$ cat config.mk
export PLATFORM = asap7
export DESIGN_NAME = fan_ctrl_multi
export DESIGN_NICKNAME = d
export VERILOG_FILES = /design/src/rtl/fan_ctrl_multi.sv
export SDC_FILE = /design/constraint.sdc
export NUM_CORES = 1
export LEC_CHECK = 0
export ABC_AREA = 1
export BUFFER_PORTS_ARGS = -buffer_cell BUFx2_ASAP7_75t_R
export CORE_MARGIN = 1
export CORE_UTILIZATION = 50
export CORNER = WC
export CTS_CLUSTER_DIAMETER = 30
export CTS_CLUSTER_SIZE = 20
export DETAILED_ROUTE_END_ITERATION = 16
export HOLD_SLACK_MARGIN = 10.0
export PLACE_DENSITY = 0.8
export SLEW_MARGIN = 20
export SYNTH_ARGS = -nofsm -noshare
export SYNTH_HDL_FRONTEND = slang
export SYNTH_SLANG_ARGS = --single-unit
$ cat constraint.sdc
# times in ps, capacitances in fF
create_clock -name clk -period 520 [get_ports clk]
set_clock_uncertainty 10 [all_clocks]
set_input_delay 52 -clock clk [delete_from_list [all_inputs] [get_ports clk]]
set_output_delay 52 -clock clk [all_outputs]
set_load 3 [all_outputs]
$ cat src/rtl/fan_ctrl_multi.sv
// rtl/fan_ctrl_multi.sv - multi-channel NTC thermistor fan controller with spin-up kick and minimum on-time
//
// Watches CH thermistor ADC codes (NTC: lower code = hotter). Cooling starts when any
// channel is hotter than on_thr. It stops once every channel is colder than off_thr and
// the fan has been on for at least MIN_ON_CYC cycles. A new fan start always begins with
// SPINUP_CYC cycles at full drive. After that the fan runs at PWM duty 'duty'.
//
// Optional feature macro: FAN_CTRL_OVERTEMP_ALARM_EN
//   Defined   : latched overtemperature alarm (any code < alarm_thr). While the alarm
//               is set, the fan runs at full duty.
//   Undefined : alarm tied low; alarm_thr and alarm_clr are ignored.
//
// Ports:
//   clk          system clock, rising edge
//   rst_n        synchronous active-low reset
//   sample_valid cur_adc is valid this cycle
//   cur_adc      packed channel codes, channel k at [k*ADC_W +: ADC_W]
//   on_thr       start-cooling code
//   off_thr      stop-cooling code
//   duty         RUN-state PWM duty
//   alarm_thr    overtemperature code
//   alarm_clr    clears the latched alarm
//   fan_on       fan enabled (state != IDLE)
//   fan_pwm      fan drive
//   state        IDLE=0, SPINUP=1, RUN=2
//   hot_mask     per-channel "code < on_thr" at the last sample
//   cfg_err      on_thr >= off_thr (combinational)
//   alarm        latched overtemperature
module fan_ctrl_multi #(
  parameter int CH         = 4,
  parameter int ADC_W      = 12,
  parameter int PWM_W      = 8,
  parameter int SPINUP_CYC = 1000,
  parameter int MIN_ON_CYC = 50000
) (
  input  logic                clk,
  input  logic                rst_n,
  input  logic                sample_valid,
  input  logic [CH*ADC_W-1:0] cur_adc,
  input  logic [ADC_W-1:0]    on_thr,
  input  logic [ADC_W-1:0]    off_thr,
  input  logic [PWM_W-1:0]    duty,
  input  logic [ADC_W-1:0]    alarm_thr,
  input  logic                alarm_clr,
  output logic                fan_on,
  output logic                fan_pwm,
  output logic [1:0]          state,
  output logic [CH-1:0]       hot_mask,
  output logic                cfg_err,
  output logic                alarm
);

  localparam int TW = $clog2(MIN_ON_CYC + 1);
  localparam logic [TW-1:0] SPIN_LAST = TW'(SPINUP_CYC - 1);
  localparam logic [TW-1:0] MIN_LAST  = TW'(MIN_ON_CYC - 1);

  typedef enum logic [1:0] {
    S_IDLE   = 2'd0,
    S_SPINUP = 2'd1,
    S_RUN    = 2'd2,
    S_BAD    = 2'd3
  } state_e;

  state_e             state_q, state_d;
  logic [TW-1:0]      timer_q, timer_d, timer_inc;
  logic [PWM_W-1:0]   pwm_cnt_q;
  logic [CH-1:0]      hot_mask_q;
  logic               demand_q, release_q;
  logic               alarm_q;
  logic [CH-1:0]      hot_now, rel_now;

  for (genvar k = 0; k < CH; k++) begin : g_ch
    assign hot_now[k] = cur_adc[k*ADC_W +: ADC_W] < on_thr;
    assign rel_now[k] = cur_adc[k*ADC_W +: ADC_W] > off_thr;
  end

  // An inverted or collapsed hysteresis band cannot be trusted: fail safe to cooling.
  assign cfg_err = on_thr >= off_thr;

  always_ff @(posedge clk) begin
    if (!rst_n) begin
      state_q    <= S_IDLE;
      timer_q    <= '0;
      pwm_cnt_q  <= '0;
      hot_mask_q <= '0;
      demand_q   <= 1'b0;
      release_q  <= 1'b0;
    end else begin
      state_q   <= state_d;
      timer_q   <= timer_d;
      pwm_cnt_q <= pwm_cnt_q + 1'b1;
      // demand/release are held as levels between samples, so a release seen early in
      // RUN is remembered until the on-timer expires or a later sample withdraws it.
      if (sample_valid) begin
        hot_mask_q <= hot_now;
        demand_q   <= cfg_err | (|hot_now);
        release_q  <= ~cfg_err & (&rel_now);
      end
    end
  end

`ifdef FAN_CTRL_OVERTEMP_ALARM_EN
  logic [CH-1:0] alm_now;
  for (genvar k = 0; k < CH; k++) begin : g_alm
    assign alm_now[k] = cur_adc[k*ADC_W +: ADC_W] < alarm_thr;
  end

  // Set has priority over clear.
  always_ff @(posedge clk) begin
    if (!rst_n) begin
      alarm_q <= 1'b0;
    end else if (sample_valid && (|alm_now)) begin
      alarm_q <= 1'b1;
    end else if (alarm_clr) begin
      alarm_q <= 1'b0;
    end
  end
`else
  logic unused_alarm_inputs;
  assign unused_alarm_inputs = ^{alarm_thr, alarm_clr};
  assign alarm_q = 1'b0;
`endif

  // On-time counter starts at SPINUP entry and saturates at MIN_ON_CYC-1.
  assign timer_inc = (timer_q >= MIN_LAST) ? MIN_LAST : timer_q + 1'b1;

  always_comb begin
    state_d = state_q;
    timer_d = timer_q;
    case (state_q)
      S_IDLE: begin
        if (demand_q) begin
          state_d = S_SPINUP;
          timer_d = '0;
        end
      end
      S_SPINUP: begin
        timer_d = timer_inc;
        if (timer_q == SPIN_LAST) state_d = S_RUN;
      end
      S_RUN: begin
        timer_d = timer_inc;
        if (release_q && (timer_q >= MIN_LAST)) state_d = S_IDLE;
      end
      default: state_d = S_IDLE;
    endcase
  end

  always_comb begin
    fan_pwm = 1'b0;
    case (state_q)
      S_SPINUP: fan_pwm = 1'b1;
      S_RUN:    fan_pwm = alarm_q | (pwm_cnt_q < duty);
      default:  fan_pwm = 1'b0;
    endcase
  end

  assign fan_on   = (state_q != S_IDLE);
  assign state    = state_q;
  assign hot_mask = hot_mask_q;
  assign alarm    = alarm_q;

endmodule

==> results of run 1 <==
[worst max-delay path, cell delays in order (launching register included)]
cell      delay [ps]
DFFHQNx1          96
INVx1             24
MAJx2             46
AO21x1            34
AO21x1            38
NAND3x1           24
AOI21x1           19
OAI21x1           18
BUFx2             37
[layer usage]
layer	routed length, um	share of wire (%)	track usage [%]	vias up
M1	-	-	-	2276
M2	523	37	19.6	2783
M3	703	50	19.1	240
M4	141	10	2.48	44
M5	40	2.8	1.95	0
M6	0	0	0	0
M7	0	0	0	-
[path summary, 6_finish.rpt]
check             cells after the start                      from                       end
setup / recovery                      8   pwm_cnt_q[1]$_SDFF_PN0_                   fan_pwm
hold / removal                        2                     rst_n   pwm_cnt_q[6]$_SDFF_PN0_
setup reg to reg                      8   timer_q[1]$_SDFFE_PN0P_  timer_q[11]$_SDFFE_PN0P_
hold reg to reg                       2  hot_mask[3]$_SDFFE_PN0P_  hot_mask[3]$_SDFFE_PN0P_
[power groups by stage]
stage	clock (mW)	sequential, mW	combinational [mW]
6_report	0.0381	0.0605	0.104
5_1_grt	0.0403	0.0606	0.109
4_1_cts	0.0382	0.0605	0.105
3_5_place_dp	0	0.0626	0.104
3_3_place_gp	0	0.0625	0.102
2_1_floorplan	0	0.0624	0.0843
[synthesized netlist by cell type]
cell,count
OA22x2,1
NAND2x2,1
NAND2x1,104
OA211x2,2
AND5x1,1
AND2x4,1
NOR3x1,6
TIELOx1,1
OAI21x1,32
BUFx6f,2
OR3x1,4
AOI211x1,3
XOR2x2,40
INVx1,106
BUFx3,5
AND2x2,21
OR2x2,3
AO22x1,8
AO21x1,27
NAND3x1,5
INVx2,3
OAI22x1,4
AOI22x1,5
OA21x2,15
AND3x1,17
AOI21x1,49
MAJx2,26
NOR2x2,1
NOR2x1,94
DFFHQNx1,32
BUFx2,17
XNOR2x2,37
AND4x1,1
[metrics by stage]
step	hold WS (ps)	instances	utilization, %	instance area [um^2]	worst slack [ps]
after global routing	12.6	842	56.6	80.6	29.5
after CTS	15.9	842	56.6	80.6	42.2
final	16.0	842	56.6	80.6	42.9
after global placement	70.5	832	55.9	79.7	80.7
after detailed placement	71.2	832	55.9	79.7	78.0
after floorplan	36.1	674	-	72.2	82.1
[kinds of logic after synthesis]
kind of cell,synth area share (%)
flops,12.9
buf+inv,9.39
fa+ha+maj,4.73
other cells,0.0606
simple gates,32.8
xor+xnor,17.1
compound gates,23.0
[cells in the final DEF, fill, tap and decap left out]
cell	n
AND5x1	1
AND2x4	1
AND3x1	17
NAND3x1	5
OAI22x1	4
AO22x1	8
OR2x2	3
OAI21x1	32
INVx1	106
BUFx4f	1
MAJx2	26
OR3x1	4
BUFx2	98
AO21x1	27
NAND2x2	1
NOR2x2	1
INVx2	3
DFFHQNx1	32
NOR3x1	6
AND4x1	1
XNOR2x2	37
BUFx4	5
AOI211x1	3
OA21x2	15
AND2x2	21
XOR2x2	40
AOI22x1	5
OA22x2	1
TIELOx1	1
NAND2x1	104
NOR2x1	94
AOI21x1	49
OA211x2	2
[registers in the layout, indices dropped and copies added (netlist names)]
name       count
release_q      1
timer_q       16
state          2
demand_q       1
pwm_cnt_q      8
hot_mask       4
[layout make-up]
cell class                      count  area, um^2  share of cell area (%)
Inverter                          109        4.81                    5.97
Tap cell                           88        2.57                    3.18
Sequential cell                    32        9.33                    11.6
Tie cell                            1      0.0437                  0.0543
Clock buffer                        8       0.773                   0.959
Timing Repair Buffer               96        7.00                    8.69
Multi-Input combinational cell    508        56.0                    69.6
[what timing repair did]
| action | in CTS | in global routing |
|---|---|---|
| endpoints found under the hold margin | 2 | 0 |
| hold buffers | 2 | 0 |
| endpoints found under the setup margin | 0 | 0 |
==> metrics.cfg, run 1 <==
[run_status]
outcome=finished clean

[power_and_ir_drop]
p_leak_nw=842
pwr-share-comb_pct=51.4
p_seq_share_pct=29.8
p_switching_uw=76.6
p_total_uw=203
p_clk_share_pct=18.8
vdd_drop_max_mv=0.966
switching_share_pct=37.8
internal-power_uw=125
p_per_area_nw_per_um2=2520

[synthesis]
synth_top_cell_by_area=DFFHQNx1
syn_avg_cell_area_um2=0.107
synth.distinct_cells=33
synthCells=674
synth_top_area_share_pct=12.9
yosys-top-cells-area=DFFHQNx1, NAND2x1, NOR2x1
syn_nets=770
synth_area_um2=72.2
synth-seq-area-share_pct=12.9
yosysWarnings=1
yosys_register_bits=32

[layout]
drive_gt1_share_pct=33.8
syn2layout_area_growth_pct=11.6
nFillCells=753
nets=849
antennaDiodeCount=0

[floorplan]
coreArea_um2=142
design.die.area_um2=196
die_h_um=14.0
die_x_um=14.0
initial_core_util_pct=50.7
fp-row-count=44
ios=106

[clocking]
cts_made_buffers=5
cts.sinks=32
clock_latency_ps=79
cts_tree=built
clockBufferDepth=2
htree_levels=2
postCtsSetupBuffers=0
root_buffer=BUFx4
cts.reportedPaths.clkPinSlew_ps=29
cts_resized=0

[route]
first_iter_violations=73
post-route-drc-count=0
route.vias.total=5343
routed_via_density=6.35
drt-total-wl_um=1410
routedWlPerCell_um=1.67
ant_nets=0
first_pass_iters=4

[global_routing]
grt_pass1_vias=5328
grt_overflow=0
grt.total_usage_pct=8.96
grt_first_pass_wirelength_um=2310
grt_max_degree=16

[timing]
fin_crit_ps=477
hold_viol_final=0
slew_headroom_pct=32.8
period_share_pct=91.7
rsz0062_at_grt=no
setup_viol=0
tns_ps=0
slew_viol_final=0
max_freq_mhz=2100
worstMarginPinSlew_ps=215

[placed_design]
dp_hpwl_um=1250
finalWeightedCongestion=0.570
port_buffers=91

[critical_path]
critical_path.startpoint_type=flip-flop
crit_fanout=3
worstSetupEndpointType=output pin
critPathArrivalTime_ps=415
rrSetupSlack_ps=79
required_ps=458
crit_type=flip-flop to output pin

[min_path]
min_path_type=primary input to flip-flop

[job]
maxCapViolCount=0

No activity file was read; power rests on OpenSTA's default activity.
==> run 2, diff against run 1 <==
--- a/config.mk
+++ b/config.mk
@@ -7,14 +7,16 @@
 export LEC_CHECK = 0
 export ABC_AREA = 1
 export BUFFER_PORTS_ARGS = -buffer_cell BUFx2_ASAP7_75t_R
+export CELL_PAD_IN_SITES_DETAIL_PLACEMENT = 0
+export CELL_PAD_IN_SITES_GLOBAL_PLACEMENT = 1
 export CORE_MARGIN = 1
-export CORE_UTILIZATION = 50
+export CORE_UTILIZATION = 44
 export CORNER = WC
 export CTS_CLUSTER_DIAMETER = 30
 export CTS_CLUSTER_SIZE = 20
 export DETAILED_ROUTE_END_ITERATION = 16
 export HOLD_SLACK_MARGIN = 10.0
-export PLACE_DENSITY = 0.8
+export PLACE_DENSITY = 0.9
 export SLEW_MARGIN = 20
 export SYNTH_ARGS = -nofsm -noshare
 export SYNTH_HDL_FRONTEND = slang
==> run 2 against run 1 <==
- core utilization decreased by 6.7 points
- worst setup slack better by 5.0 ps
- global-route usage fell by 0.83 points
- non-clock buffer count is 1 lower
- largest power group unchanged
- wire length grew 1.4%
- total power hardly changed
- largest cell class unchanged
- flip-flop and latch count did not move
- via count is 1.1% higher
- critical path depth unchanged
- sequential power barely moved
==> metrics.cfg, run 2 (same netlist as run 1, synthesis figures left out) <==
[critical_path]
worstSetupEndpointType=output pin
crit_type=flip-flop to output pin
required_ps=458
reg2reg_depth=7
r2r_start=state[0]$_SDFFE_PN0P_
crit_fanout=4
crit_top_cell=AO21x1
rrSetupSlack_ps=70
crit_chain=NAND2x1 > MAJx2 > AO21x1 > AO21x1 > NAND3x1 > AOI21x1 > OAI21x1 > BUFx2
cpMaxStageDelayCell=DFFHQNx1
cp_slowest_stage_delay_ps=105
critPathArrivalTime_ps=410
reg2reg_to=timer_q[11]$_SDFFE_PN0P_
critical_path.startpoint_type=flip-flop

[power_and_ir_drop]
p_leak_nw=841
vdd_drop_max_mv=0.963
p_per_area_nw_per_um2=2510

[layout]
nets=848
drive_gt1_share_pct=33.7
layout_commonest_cell=INVx1
regMostFlops=timer_q
antennaDiodeCount=0
largest_register_ffs=16
syn2layout_area_growth_pct=11.7
instances_no_fill=847
final_cell_mix=INVx1, NAND2x1, BUFx2

[timing]
setup_viol=0
max_freq_mhz=2120
worstMarginPinSlew_ps=236
hold_viol_final=0
period_share_pct=90.8
tns_ps=0
worst_slack_ps=47.9
slew_headroom_pct=26.3
slew_viol_final=0
fin_crit_ps=472
rsz0062_at_grt=no

[floorplan]
coreArea_um2=162
fp-row-count=47
initial_core_util_pct=44.6
die_h_um=14.8
die_x_um=14.8
ios=106
design.die.area_um2=219

[route]
route.vias.total=5404
drt-total-wl_um=1430
first_iter_violations=31
routedWlPerCell_um=1.69
wl_m3_um=710
wl_m4_um=102
first_pass_iters=4
post-route-drc-count=0
wl_m2_um=562
ant_nets=0
routed_via_density=6.38
top_layer=M5

[clocking]
cts.sinks=32
clock_latency_ps=78
cts_made_buffers=5
clockBufferDepth=2
cts_resized=0
cts.reportedPaths.clkPinSlew_ps=30
cts_tree=built
htree_levels=2
root_buffer=BUFx4

[run_status]
outcome=finished clean

[min_path]
hold_depth=3
hold_end=hot_mask[3]$_SDFFE_PN0P_
min_from=sample_valid
min_path_type=primary input to flip-flop

[placed_design]
place_ws_ps=67.7
port_buffers=91
finalWeightedCongestion=0.562
dp.cells=838
dp_hpwl_um=1260

[global_routing]
grt_pass1_vias=5276
grt_max_degree=17
grt_overflow=0
grt.total_usage_pct=8.13
grt_first_pass_wirelength_um=2320

[job]
maxCapViolCount=0

-- run 2: cell count changes in the layout (fill, tap and decap cells not counted), sizes merged --
| cell | previous run | this run |
|---|---|---|
| BUF | 104 | 103 |
-- run 2: area by class of cell --
cell class                 count  area, um^2
multi-input combinational    508        56.0
clock buffer                   8       0.773
inverter                     109        4.81
tap                           94        2.74
fill                         865        81.1
tie                            1      0.0437
sequential                    32        9.33
timing repair buffer          95        6.93
-- run 2: how the worst max path moves through the flow --
stage | start | slack [ps] | cells past startpoint | end
after floorplan | timer_q[1]$_SDFFE_PN0P_ | 82 | 10 | timer_q[12]$_SDFFE_PN0P_
after global placement | state[0]$_SDFFE_PN0P_ | 71 | 7 | timer_q[11]$_SDFFE_PN0P_
after detailed placement | state[0]$_SDFFE_PN0P_ | 68 | 7 | timer_q[11]$_SDFFE_PN0P_
after CTS | pwm_cnt_q[0]$_SDFF_PN0_ | 48 | 8 | fan_pwm
after global routing | pwm_cnt_q[1]$_SDFF_PN0_ | 35 | 8 | fan_pwm
final | pwm_cnt_q[0]$_SDFF_PN0_ | 48 | 8 | fan_pwm
-- run 2: metal layers --
layer | vias to the layer above | track usage [%]
M7 | - | 0
M6 | 0 | 0
M5 | 0 | 1.91
M4 | 55 | 1.91
M3 | 223 | 16.7
M2 | 2852 | 18.8
M1 | 2274 | -
-- run 2: power by group --
group | switching [mW] | total [mW] | internal [mW]
Sequential | 0.00150 | 0.0606 | 0.0590
Combinational | 0.0564 | 0.104 | 0.0470
Clock | 0.0187 | 0.0379 | 0.0192
-- run 2: per-stage QoR --
step | cell area [um^2] | util, % | hold WS (ps) | power, mW
after global routing | 80.7 | 49.9 | 10.1 | 0.210
after floorplan | 72.2 | - | 36.1 | 0.147
after detailed placement | 79.8 | 49.4 | 71.7 | 0.167
final | 80.7 | 49.9 | 11.3 | 0.203
after global placement | 79.8 | 49.4 | 71.2 | 0.165
after CTS | 80.7 | 49.9 | 10.2 | 0.203
-- run 2: worst max-delay path, delay by kind of cell, from the launching register on --
family                     cells  cell delay, ps
AOI/OAI and AO/OA              4             106
DFF                            1             105
and+or+nand+nor                2              44
adders and majority gates      1              40
buffers and inverters          1              36
-- run 2: repair_timing --
action | 4_1_cts | 5_1_grt
hold endpoints to repair | 2 | 0
setup buffers | 0 | 0
hold buffers | 1 | 0
